[config.mk]
export PLATFORM = asap7
export DESIGN_NAME = sid_bus_player
export DESIGN_NICKNAME = d
export VERILOG_FILES = /design/src/rtl/sid_pkg.sv /design/src/rtl/sid_cmd_fifo.sv /design/src/rtl/sid_bus_player.sv
export SDC_FILE = /design/constraint.sdc
export NUM_CORES = 1
export LEC_CHECK = 0
export BUFFER_PORTS_ARGS = -buffer_cell BUFx2_ASAP7_75t_R
export CAP_MARGIN = 0
export CELL_PAD_IN_SITES_DETAIL_PLACEMENT = 1
export CELL_PAD_IN_SITES_GLOBAL_PLACEMENT = 1
export CORE_MARGIN = 1
export CORE_UTILIZATION = 45
export CORNER = BC
export CTS_CLUSTER_DIAMETER = 30
export DETAILED_ROUTE_END_ITERATION = 10
export PLACE_DENSITY_LB_ADDON = 0.1
export REMOVE_ABC_BUFFERS = 1
export SLEW_MARGIN = 40
export SYNTH_ARGS = -nofsm -noshare
export SYNTH_HDL_FRONTEND = slang
export SYNTH_SLANG_ARGS = --single-unit
[constraint.sdc]
# times in ps, capacitances in fF
create_clock -name clk -period 350 [get_ports clk]
set_input_delay 0 -clock clk [delete_from_list [all_inputs] [get_ports clk]]
set_output_delay 0 -clock clk [all_outputs]
set_load 3 [all_outputs]
[src/rtl/sid_pkg.sv]
// Shared SID types: the host-side bus bundle, the player command word and
// the player FSM states.
package sid;

  localparam int ADDR_W        = 5;
  localparam int PLAYER_WAIT_W = 16;

  typedef logic [7:0] reg8_t;

  // Host-side bus as seen by the responder.
  typedef struct packed {
    logic              phi2;
    logic              res;
    logic              r_w_n;
    logic [ADDR_W-1:0] addr;
    reg8_t             data;
  } bus_i_t;

  // One queued register access; wait_periods idle phi2 periods precede it.
  typedef struct packed {
    logic                     r_w_n;
    logic [1:0]               cs;
    logic [4:0]               addr;
    reg8_t                    data;
    logic [PLAYER_WAIT_W-1:0] wait_periods;
  } player_cmd_t;

  localparam int PLAYER_CMD_W = $bits(player_cmd_t);

  typedef enum logic [1:0] {
    IDLE,
    WAIT,
    XFER
  } player_state_t;

endpackage

[src/rtl/sid_cmd_fifo.sv]
// Synchronous first-word-fall-through FIFO. The head entry is always on dout
// while empty is low; a push becomes visible to pop on the following clock.
module sid_cmd_fifo #(
  parameter int WIDTH = 8,
  parameter int DEPTH = 16
) (
  input  logic             clk,
  input  logic             res,
  input  logic             push,
  input  logic [WIDTH-1:0] din,
  output logic             full,
  input  logic             pop,
  output logic [WIDTH-1:0] dout,
  output logic             empty
);

  localparam int AW = $clog2(DEPTH);
  localparam logic [AW:0] PTR_ONE = (AW + 1)'(1);

  logic [WIDTH-1:0] r_mem [DEPTH];
  logic [AW:0]      r_wr_ptr;
  logic [AW:0]      r_rd_ptr;
  logic             w_do_push;
  logic             w_do_pop;

  // The extra pointer MSB tells a full FIFO apart from an empty one.
  assign empty     = (r_wr_ptr == r_rd_ptr);
  assign full      = (r_wr_ptr[AW] != r_rd_ptr[AW]) &&
                     (r_wr_ptr[AW-1:0] == r_rd_ptr[AW-1:0]);
  assign dout      = r_mem[r_rd_ptr[AW-1:0]];
  assign w_do_push = push && !full;
  assign w_do_pop  = pop && !empty;

  // Pointer update; reset flushes the queue.
  always_ff @(posedge clk) begin
    if (res) begin
      r_wr_ptr <= '0;
      r_rd_ptr <= '0;
    end else begin
      if (w_do_push) r_wr_ptr <= r_wr_ptr + PTR_ONE;
      if (w_do_pop)  r_rd_ptr <= r_rd_ptr + PTR_ONE;
    end
  end

  // Storage write.
  // NOTE: the array has no reset; the pointers alone decide which entries are valid.
  always_ff @(posedge clk) begin
    if (w_do_push) r_mem[r_wr_ptr[AW-1:0]] <= din;
  end

endmodule

[src/rtl/sid_bus_player.sv]
// Bus initiator for the SID register file. Queued commands are replayed as
// phi2-framed bus cycles; reads return the responder data as a one-clock
// response pulse. Every output is a flop loaded from next-cycle state, so the
// bus fields always describe the same phase together.
module sid_bus_player
  import sid::*;
#(
  parameter int PHI2_HALF  = 12,
  parameter int FIFO_DEPTH = 16,
  parameter int WAIT_W     = 16
) (
  input  logic        clk,
  input  logic        res,
  input  logic        cmd_valid,
  output logic        cmd_ready,
  input  player_cmd_t cmd,
  output logic        rsp_valid,
  output reg8_t       rsp_data,
  output bus_i_t      bus_o,
  output logic [1:0]  cs_o,
  input  reg8_t       data_i,
  output logic        busy
);

  localparam int                PH_PERIOD = 2 * PHI2_HALF;
  localparam int                PH_W      = $clog2(PH_PERIOD);
  localparam logic [PH_W-1:0]   PH_LAST   = PH_W'(PH_PERIOD - 1);
  localparam logic [PH_W-1:0]   PH_SAMPLE = PH_W'(PHI2_HALF - 1);
  localparam logic [PH_W-1:0]   PH_LOW    = PH_W'(PHI2_HALF);
  localparam logic [PH_W-1:0]   PH_ONE    = PH_W'(1);
  localparam int                FILL_W    = $clog2(FIFO_DEPTH) + 1;
  localparam logic [FILL_W-1:0] FILL_FULL = FILL_W'(FIFO_DEPTH);
  localparam logic [FILL_W-1:0] FILL_ONE  = FILL_W'(1);
  localparam logic [WAIT_W-1:0] WAIT_ONE  = WAIT_W'(1);

  // State registers.
  logic                     r_run;       // low only on the first clock after res
  logic [PH_W-1:0]          r_ph;
  player_state_t            r_state;
  logic [WAIT_W-1:0]        r_wait_cnt;
  logic [FILL_W-1:0]        r_fill;      // FIFO occupancy, feeds cmd_ready/busy
  logic                     r_xfer_rw_n;
  logic [1:0]               r_xfer_cs;
  logic [4:0]               r_xfer_addr;
  reg8_t                    r_xfer_data;

  // Output registers.
  logic                     r_cmd_ready;
  logic                     r_rsp_valid;
  reg8_t                    r_rsp_data;
  bus_i_t                   r_bus;
  logic [1:0]               r_cs;
  logic                     r_busy;

  // FIFO interface.
  logic                     w_push;
  logic                     w_pop;
  logic                     w_fifo_full;
  logic                     w_fifo_empty;
  logic [PLAYER_CMD_W-1:0]  w_fifo_dout;
  player_cmd_t              w_head;
  logic [WAIT_W-1:0]        w_head_wait;

  // Next-state values.
  logic                     w_period_end;
  logic [PH_W-1:0]          w_ph_next;
  player_state_t            w_state_next;
  logic [WAIT_W-1:0]        w_wait_next;
  logic                     w_load;
  logic [FILL_W-1:0]        w_fill_next;
  logic                     w_x_rw_n;
  logic [1:0]               w_x_cs;
  logic [4:0]               w_x_addr;
  reg8_t                    w_x_data;

  sid_cmd_fifo #(
    .WIDTH (PLAYER_CMD_W),
    .DEPTH (FIFO_DEPTH)
  ) u_fifo (
    .clk   (clk),
    .res   (res),
    .push  (w_push),
    .din   (cmd),
    .full  (w_fifo_full),
    .pop   (w_pop),
    .dout  (w_fifo_dout),
    .empty (w_fifo_empty)
  );

  assign w_head      = w_fifo_dout;
  assign w_head_wait = WAIT_W'(w_head.wait_periods);

  // Phase advance, end-of-period FSM decision, FIFO handshake and occupancy.
  // NOTE: every signal gets a default before any branch, so no latch is inferred.
  always_comb begin
    w_period_end = r_run && (r_ph == PH_LAST);
    w_ph_next    = '0;
    if (r_run && !w_period_end) w_ph_next = r_ph + PH_ONE;

    w_state_next = r_state;
    w_wait_next  = r_wait_cnt;
    w_pop        = 1'b0;
    w_load       = 1'b0;
    if (w_period_end) begin
      case (r_state)
        WAIT: begin
          if (r_wait_cnt == WAIT_ONE) w_state_next = XFER;
          else                        w_wait_next  = r_wait_cnt - WAIT_ONE;
        end
        default: begin
          // IDLE and XFER both fetch the next command, back to back.
          if (w_fifo_empty) begin
            w_state_next = IDLE;
          end else begin
            w_pop        = 1'b1;
            w_load       = 1'b1;
            w_wait_next  = w_head_wait;
            w_state_next = (w_head_wait != '0) ? WAIT : XFER;
          end
        end
      endcase
    end

    w_x_rw_n = w_load ? w_head.r_w_n : r_xfer_rw_n;
    w_x_cs   = w_load ? w_head.cs    : r_xfer_cs;
    w_x_addr = w_load ? w_head.addr  : r_xfer_addr;
    w_x_data = w_load ? w_head.data  : r_xfer_data;

    w_push      = cmd_valid && r_cmd_ready && !w_fifo_full;
    w_fill_next = r_fill;
    if (w_push && !w_pop)      w_fill_next = r_fill + FILL_ONE;
    else if (!w_push && w_pop) w_fill_next = r_fill - FILL_ONE;
  end

  // FSM, counters and registered outputs; res overrides everything on any clock.
  // NOTE: sequential state uses non-blocking assignments only, so all flops see pre-edge values.
  always_ff @(posedge clk) begin
    if (res) begin
      r_run       <= 1'b0;
      r_ph        <= '0;
      r_state     <= IDLE;
      r_wait_cnt  <= '0;
      r_fill      <= '0;
      r_xfer_rw_n <= 1'b1;
      r_xfer_cs   <= 2'b00;
      r_xfer_addr <= '0;
      r_xfer_data <= '0;
      r_cmd_ready <= 1'b0;
      r_busy      <= 1'b0;
      r_rsp_valid <= 1'b0;
      r_rsp_data  <= '0;
      r_bus       <= '{phi2: 1'b0, res: 1'b1, r_w_n: 1'b1, addr: '0, data: '0};
      r_cs        <= 2'b00;
    end else begin
      r_run       <= 1'b1;
      r_ph        <= w_ph_next;
      r_state     <= w_state_next;
      r_wait_cnt  <= w_wait_next;
      r_fill      <= w_fill_next;
      r_xfer_rw_n <= w_x_rw_n;
      r_xfer_cs   <= w_x_cs;
      r_xfer_addr <= w_x_addr;
      r_xfer_data <= w_x_data;

      r_cmd_ready <= (w_fill_next != FILL_FULL);
      r_busy      <= (w_fill_next != '0) || (w_state_next != IDLE);

      r_bus.phi2  <= (w_ph_next < PH_LOW);
      r_bus.res   <= 1'b0;
      if (w_state_next == XFER) begin
        // The whole period carries the command; writes hold r_w_n low throughout.
        r_bus.r_w_n <= w_x_rw_n;
        r_bus.addr  <= ADDR_W'(w_x_addr);
        if (!w_x_rw_n) r_bus.data <= w_x_data;
        r_cs        <= w_x_cs;
      end else begin
        // Idle bus keeps addr/data from the previous transfer.
        r_bus.r_w_n <= 1'b1;
        r_cs        <= 2'b00;
      end

      // data_i follows the bus outputs, so r_ph is the phase the responder sees.
      r_rsp_valid <= 1'b0;
      if (r_state == XFER && r_xfer_rw_n && r_ph == PH_SAMPLE) begin
        r_rsp_data  <= data_i;
        r_rsp_valid <= 1'b1;
      end
    end
  end

  assign cmd_ready = r_cmd_ready;
  assign rsp_valid = r_rsp_valid;
  assign rsp_data  = r_rsp_data;
  assign bus_o     = r_bus;
  assign cs_o      = r_cs;
  assign busy      = r_busy;

endmodule
Word-level counts from Yosys, hierarchy flattened --
Memories as Yosys holds them, arrays and structs flattened. A register that Yosys moved wholly into a read port is not among the register bits. Index checks and enable logic that the tools add are counted.
Storage, ports and cells: register bits 84, bits in writable memories 512, output and inout port bits 29, word-level logic and storage cells 94, memories kept 1
Memory list:
- u_fifo.r_mem | depth 16, bits a word 32, read ports 1, clocked after memory_dff 1, write ports 1, line sid_cmd_fifo.sv:20 | logic [WIDTH-1:0] r_mem [DEPTH];
Cells by class: add/subtract/negate cells 6, magnitude comparators 1, equal/unequal tests 12, muxes and demuxes 28, bitwise gates (word level) 2, reduce and logical (&&, ||, !) cells 23
Operator list (count):
- $mux W16 | 3
- $add A5 B1 Y5 const B | 4
- $mux W5 | 4
- $eq A16 B1 Y1 const B | 1
- $mux W8 | 2
- $reduce_bool A16 Y1 | 1
- $sub A16 B1 Y16 const B | 1
- $mux W15 | 1
- $mux W13 | 1
- $mux W2 | 6
- $logic_and A1 B1 Y1 | 11
- $mux W1 | 9
- $mux W4 | 2
- $eq A5 B4 Y1 const B | 1
- $eq A5 B5 Y1 | 1
- $eq A5 B5 Y1 const B | 1
- $logic_not A1 Y1 | 5
- $lt A5 B4 Y1 const B | 1
- $ne A5 B5 Y1 const B | 1
- $reduce_bool A5 Y1 | 1
- $sub A5 B1 Y5 const B | 1
- $eq A2 B2 Y1 const B | 2
- $eq A4 B4 Y1 | 1
- $ne A2 B2 Y1 const B | 2
- 8 further kinds | 9

Logic depth before layout (Yosys ltp) --
Gate-level depths: netlist (run 1).
depth in word-level cells 10, mapped depth 15, gate-level depth less buffers 10

Hierarchy --
A second synthesis (run 1) with hierarchy kept.
Unflattened totals: cell total of the unflattened synthesis 3500, area, all modules 419.656 µm²
Modules (own cells, without submodules):
- sid_cmd_fifo | instances 1, cells an instance 3059, area each 364.413 µm²
- sid_bus_player | instances 1, cells an instance 441, area each 55.244 µm²

Least setup slack after synthesis (run 1) --
No wires, ideal clock.
path type register to register, start point reg with a tool-made name, end point reg r_bus, in the netlist bus_o[6], arrival time 300.5 ps, path slack 34.4 ps, stages on the path, launching flop included 15, buffers on the path 5, path through DFFHQNx1 BUFx6f INVx6 BUFx12f BUFx4f OA211x2 OA33x2 AND2x2 OR4x1 OR5x1 AO211x2 BUFx6f BUFx6f OAI21x1 OA21x2
RTL lines:
- to (signal assigned) | line sid_bus_player.sv:152 | r_bus <= '{phi2: 1'b0, res: 1'b1, r_w_n: 1'b1, addr: '0, data: '0};
- to (decl) | line sid_bus_player.sv:51 | bus_i_t r_bus;

==> results.tsv, run 1 <==
metric	value	unit
outcome	finished, final reports clean	
antenna cells	0	
Min Hold Slack	5.31	ps
unrepaired setup endpoints after global routing	false	
worst slew pin tran	124	ps
most frequent cell after synthesis	AO21x1	
share of the synthesized area in the top cell type	43.7	%
WS Path Type	reg2reg	
via count	27950	
Mapped Cells	3130	
r2r setup slk	2	ps
Sink Count	600	
fmax	2.87	GHz
H-tree depth	2	
# Max-Cap Violations	0	
antenna-violating nets left	0	
die area	1010	um2
cells on worst reg2reg path	12	
Die W	31.8	um
most frequent cells after synthesis	AO21x1 (647), DFFHQNx1 (600), NOR2x1 (520)	
PD cells	13300	nW/um2
hpwl dp	6.29	mm
fin crit period	348	ps
gr usage total	11.6	%
Seq/Total Area, Yosys	43.7	%
CP startpoint kind	flip-flop	
first-pass GRT wire length	14.9	mm
port bufs	71	
First DRT Iteration DRCs	747	
worst-skew pair later-pin latency	74	ps
post-synth cell types	36	
Leak	305	nW
WL/cell	2.75	um
Hold Path Cell Cnt	6	
Area contributors post-synth	DFFHQNx1 (44%), AO21x1 (14%), NOR2x1 (11%), OA211x2 (4.9%), BUFx2 (4.3%)	
Hold Crit Start	cmd[5]	
Post-Syn Area	400	um2
Die Y	31.8	um
Final Net Count	3362	
final wirelength	9.95	mm
Pre-antenna DRT Iters	4	
largest net degree at the start of global routing	67	
Final Cycle Share	99.4	%
CTS tree	built	
vias in the first global route	26424	
Synth area leader	DFFHQNx1	
dominant synthesized flop cell	DFFHQNx1	
Area Overhead vs Synth	10.0	%
wl on M2	4.29	mm
routed wl M3	4.88	mm
Worst-path clk slew	20	ps
drt drc	0	
relative slew slack	61.3	%
Hold Vio Cnt, Final	0	
endpoints failing setup	0	
Setup crit end kind	flip-flop	
Final Power	5.86	mW
#FFs+latches synth	600	
# rows	110	
layout cell share with drive strength beyond 1	29.6	%
Critical Path Fanout Max	51	
gr ovfl total	0	
Critical Path AT	414	ps
Worst Skew	8.73	ps
Worst R2R End	bus_o[9]	
Root Driver	BUFx8	
Hold EP	u_fifo.r_mem[5][5]	
Syn. warnings	1	
required time worst endpoint	416	ps
Via density	7.72	
Tightest Hold Check Type	in2reg	
Mean Syn Cell Area	0.128	um2
WL M4	632	um
clock buffer depth	3	
gpl congestion	0.573	
Boundary Pins	72	
Pins Over Slew Limit	0	
Post-synth ARST share	0	%
Core Footprint	884	um2
IR drop worst, VDD	4410	uV
TritonCTS buffer count	34	
Starting Density	45.3	%
per-stage QoR:
stage | TNS (ps) | utilization (%) | worst slack (ps) | cells | cell area [um2]
6_report | 0 | 49.8 | 2.13 | 3621 | 440
5_1_grt | 0 | 49.8 | 0.288 | 3621 | 440
4_1_cts | 0 | 49.5 | 8.04 | 3609 | 437
3_5_place_dp | 0 | 46.1 | 7.38 | 3339 | 407
3_3_place_gp | 0 | 46.0 | 5.27 | 3337 | 407
2_1_floorplan | -40454 | - | -679 | 2864 | 379
cells by family after synthesis:
kind of cell | after synthesis | share of synthesized area [%]
AO/OA/AOI/OAI | 1056 | 26.1
AND/OR/NAND/NOR | 993 | 22.0
flip-flops | 600 | 43.7
buffers and inverters | 464 | 7.45
XOR/XNOR | 17 | 0.682
layout make-up:
class                      count  area [um2]
clock buffer                  51        14.0
clock inverter                11        1.31
fill                        5740         444
inverter                     198        8.76
multi-input combinational   2066         196
sequential                   600         175
tap                          276        8.05
timing repair buffer         419        36.9
critical path, cell delays in order, from the launching register on:
cell	delay, ps
DFFHQNx3	63
INVx6	21
BUFx3	28
BUFx6f	25
AO21x1	25
OA21x2	17
OAI21x1	10
OA211x2	29
OR3x1	21
OA21x2	14
INVx1	8
NAND2x1	6
OA211x2	25
state kept, by name (all words and copies together) (netlist names), named ones only:
| name | count |
|---|---|
| u_fifo.r_mem | 512 |
| bus_o | 16 |
| r_wait_cnt | 16 |
| r_xfer_data | 8 |
| rsp_data | 8 |
| r_fill | 5 |
| r_ph | 5 |
| r_xfer_addr | 5 |
| u_fifo.r_rd_ptr | 5 |
| u_fifo.r_wr_ptr | 5 |
| cs_o | 2 |
| r_state | 2 |
| r_xfer_cs | 2 |
| busy | 1 |
| cmd_ready | 1 |
| r_run | 1 |
| r_xfer_rw_n | 1 |
| rsp_valid | 1 |
worst max path at each step:
stage / start / endpoint
final: flip-flop / bus_o[9]
after CTS: flip-flop / bus_o[4]
after global placement: flip-flop / bus_o[11]
after detailed placement: flip-flop / bus_o[10]
after floorplan: flip-flop / bus_o[0]
after global routing: flip-flop / bus_o[4]
report_power, final:
part	switching, mW	internal, mW	total [mW]
Combinational	0.284	0.440	0.724
Sequential	0.135	2.88	3.01
Clock	0.978	1.15	2.12
repair_timing:
action / in CTS / in global routing
hold buffers: 208 / 0
setup buffers: 0 / 9
setup endpoints to repair: 0 / 15
endpoints found under the hold margin: 584 / 0
resized for setup: 0 / 13
placed cells by master, fill, tap and decap left out, types with 34 or more instances in the layout:
master    instances
BUFx3            88
AO22x1           35
DFFHQNx1        597
NAND2x1         182
OA211x2         168
BUFx2           284
NOR2x1          511
OR3x1            40
INVx1           196
OAI21x1          73
BUFx16f          34
AND2x2          184
AO21x1          647
BUFx6f           40
OA21x2           92
routing by layer:
metal / up-vias / track usage (%) / part of all wire (%)
M7: - / 0 / 0
M4: 93 / 1.80 / 6.4
M6: 0 / 0 / 0
M3: 1085 / 24.4 / 49
M5: 0 / 1.37 / 1.4
M1: 10796 / - / -
M2: 15976 / 28.7 / 43
Note: power is estimated with default switching activity, not from simulation.
==> run 2, diff against run 1 <==
SETUP_SLACK_MARGIN = 15.0   (was not set)
==> run 2 against run 1 <==
Sequential share of layout area down 0.17 points; clock power about the same; largest cell class unchanged; sequential power hardly changed; critical path depth rose by 2; critical endpoint is now bus_o[2]; first-iteration DRC count is 5.6% lower; global-route usage about the same; final cell count increased by 0.41%; fmax is 2.1% higher.
==> results.tsv, run 2 (same netlist as run 1, synthesis figures left out) <==
metric	value	unit	change
Root Driver	BUFx8		unchanged
cell-internal power	4.47	mW	was 4.46 mW
gr ovfl total	0		unchanged
Die W	31.8	um	unchanged
fmax	2.93	GHz	was 2.87 GHz
NetSw	1.40	mW	about the same
Tightest Hold Check Type	in2reg		unchanged
Critical Path AT	401	ps	was 414 ps
worst-skew pair later-pin latency	74	ps	about the same
WL/cell	2.77	um	was 2.75 um
hpwl dp	6.29	mm	unchanged
antenna cells	0		unchanged
non-filler cells, final	3636		was 3,621
clock buffer depth	3		unchanged
drt drc	0		unchanged
Critical Path Fanout Max	16		was 51
final wirelength	10.1	mm	was 9.95 mm
Worst Skew	8.98	ps	was 8.73 ps
First DRT Iteration DRCs	705		was 747
endpoints failing setup	0		unchanged
commonest non-fill, non-tap cell in the layout	AO21x1		unchanged
antenna-violating nets left	0		unchanged
Final Net Count	3377		was 3,362
Die Y	31.8	um	unchanged
CTS tree	built		unchanged
IR drop worst, VDD	4410	uV	about the same
# Max-Cap Violations	0		unchanged
Setup crit end kind	flip-flop		unchanged
# rows	110		unchanged
outcome	finished, final reports clean		unchanged
placed cells	3339		unchanged
via count	28020		was 27,950
Leak	308	nW	was 305 nW
CP startpoint kind	flip-flop		unchanged
H-tree depth	2		unchanged
Hold Vio Cnt, Final	0		unchanged
Pins Over Slew Limit	0		unchanged
Via density	7.71		was 7.72
Final Core Density	50.0	%	was 49.8%
required time worst endpoint	410	ps	was 416 ps
PD cells	13300	nW/um2	about the same
gpl congestion	0.573		unchanged
unrepaired setup endpoints after global routing	true		was false
TritonCTS buffer count	34		unchanged
Pre-antenna DRT Iters	4		unchanged
gr usage total	11.6	%	about the same
max reg flops	512		unchanged
commonest cells after routing, fill and taps aside	AO21x1 (646), DFFHQNx1 (597), NOR2x1 (508), BUFx2 (285), INVx1 (196)		was AO21x1 (647), DFFHQNx1 (597), NOR2x1 (511), BUFx2 (284), INVx1 (196)
layout cell share with drive strength beyond 1	30.4	%	was 29.6%
WS Path Type	reg2reg		unchanged
Area Overhead vs Synth	10.5	%	was 10.0%
combinational power share	12.4	%	was 12.3%
Switching Share	23.9	%	was 23.8%
worst slew pin tran	119	ps	was 124 ps
Core Footprint	884	um2	unchanged
largest net degree at the start of global routing	67		unchanged
port bufs	71		unchanged
Worst-path clk slew	20	ps	about the same
vias in the first global route	26451		was 26,424
Sink Count	600		unchanged
r2r setup slk	9	ps	was 2 ps
Starting Density	45.3	%	unchanged
Boundary Pins	72		unchanged
Final Cycle Share	97.4	%	was 99.4%
Clk network pwr share	36.2	%	about the same
relative slew slack	62.8	%	was 61.3%
Flop pwr share	51.4	%	about the same
die area	1010	um2	unchanged
first-pass GRT wire length	15.0	mm	was 14.9 mm
fin crit period	341	ps	was 348 ps
-- run 2: cell types whose count changed in the layout (fill, tap and decap cells not counted), sizes merged --
| cell | previous run | this run |
|---|---|---|
| BUF | 470 | 483 |
| INV | 208 | 210 |
-- run 2: path summary, 6_finish.rpt --
check / to / cells past startpoint / from
worst max register to register: bus_o[2] / 14 / flip-flop
worst min-delay path: u_fifo.r_mem[5][5] / 6 / cmd[5]
worst min register to register: u_fifo.r_mem[12][17] / 2 / u_fifo.r_mem[12][17]
worst max-delay path: bus_o[2] / 14 / flip-flop
-- run 2: power by group through the flow --
stage	Sequential (mW)	Clock, mW	Combinational, mW
after floorplan	3.09	0	0.571
after global placement	3.10	0	0.663
after detailed placement	3.10	0	0.671
after CTS	3.02	2.14	0.722
after global routing	3.02	2.21	0.760
final	3.01	2.13	0.727
-- run 2: area by class of cell --
| type | count | area [um2] |
|---|---|---|
| Fill cell | 5743 | 442 |
| Sequential cell | 600 | 175 |
| Clock buffer | 51 | 14.0 |
| Tap cell | 276 | 8.05 |
| Multi-Input combinational cell | 2066 | 196 |
| Inverter | 198 | 8.76 |
| Timing Repair Buffer | 432 | 38.1 |
| Timing Repair inverter | 2 | 0.175 |
| Clock inverter | 11 | 1.31 |
-- run 2: layer usage --
layer	wire length (um)	track usage (%)	part of all wire, %
M2	4310	28.8	43
M3	4930	24.5	49
M4	684	1.81	6.8
M5	141	1.37	1.4
M6	0	0	0
M7	0	0	0
-- run 2: timing repair --
action / CTS / global route
gates cloned: 1 / 5
gates resized for setup: 6 / 25
pin swaps: 2 / 22
endpoints found under the setup margin: 13 / 21
endpoints found under the hold margin: 584 / 0
hold buffers: 208 / 0
setup buffers: 1 / 18
-- run 2: critical path, stage by stage, from the launching register on --
cell and delay (ps):
DFFHQNx3 49, BUFx6f 18, BUFx12f 15, BUFx6f 16, AND2x2 17, AO21x1 11, AO22x1 18, NOR2x1 12
OR5x1 32, AO22x1 22, OR5x1 38, AO211x2 25, BUFx4f 19, OAI21x1 7, OA21x2 18
-- run 2: through the flow --
stage	TNS (ps)	instance area [um2]	total power, mW	worst slack [ps]	hold slack (ps)
after floorplan	-40454	379	3.66	-679	-9.20
after global placement	0	407	3.77	5.27	22.7
after detailed placement	0	407	3.78	7.38	22.6
after CTS	0	438	5.88	15.6	0.759
after global routing	0	442	5.99	6.14	2.07
final	0	442	5.87	9.19	4.92
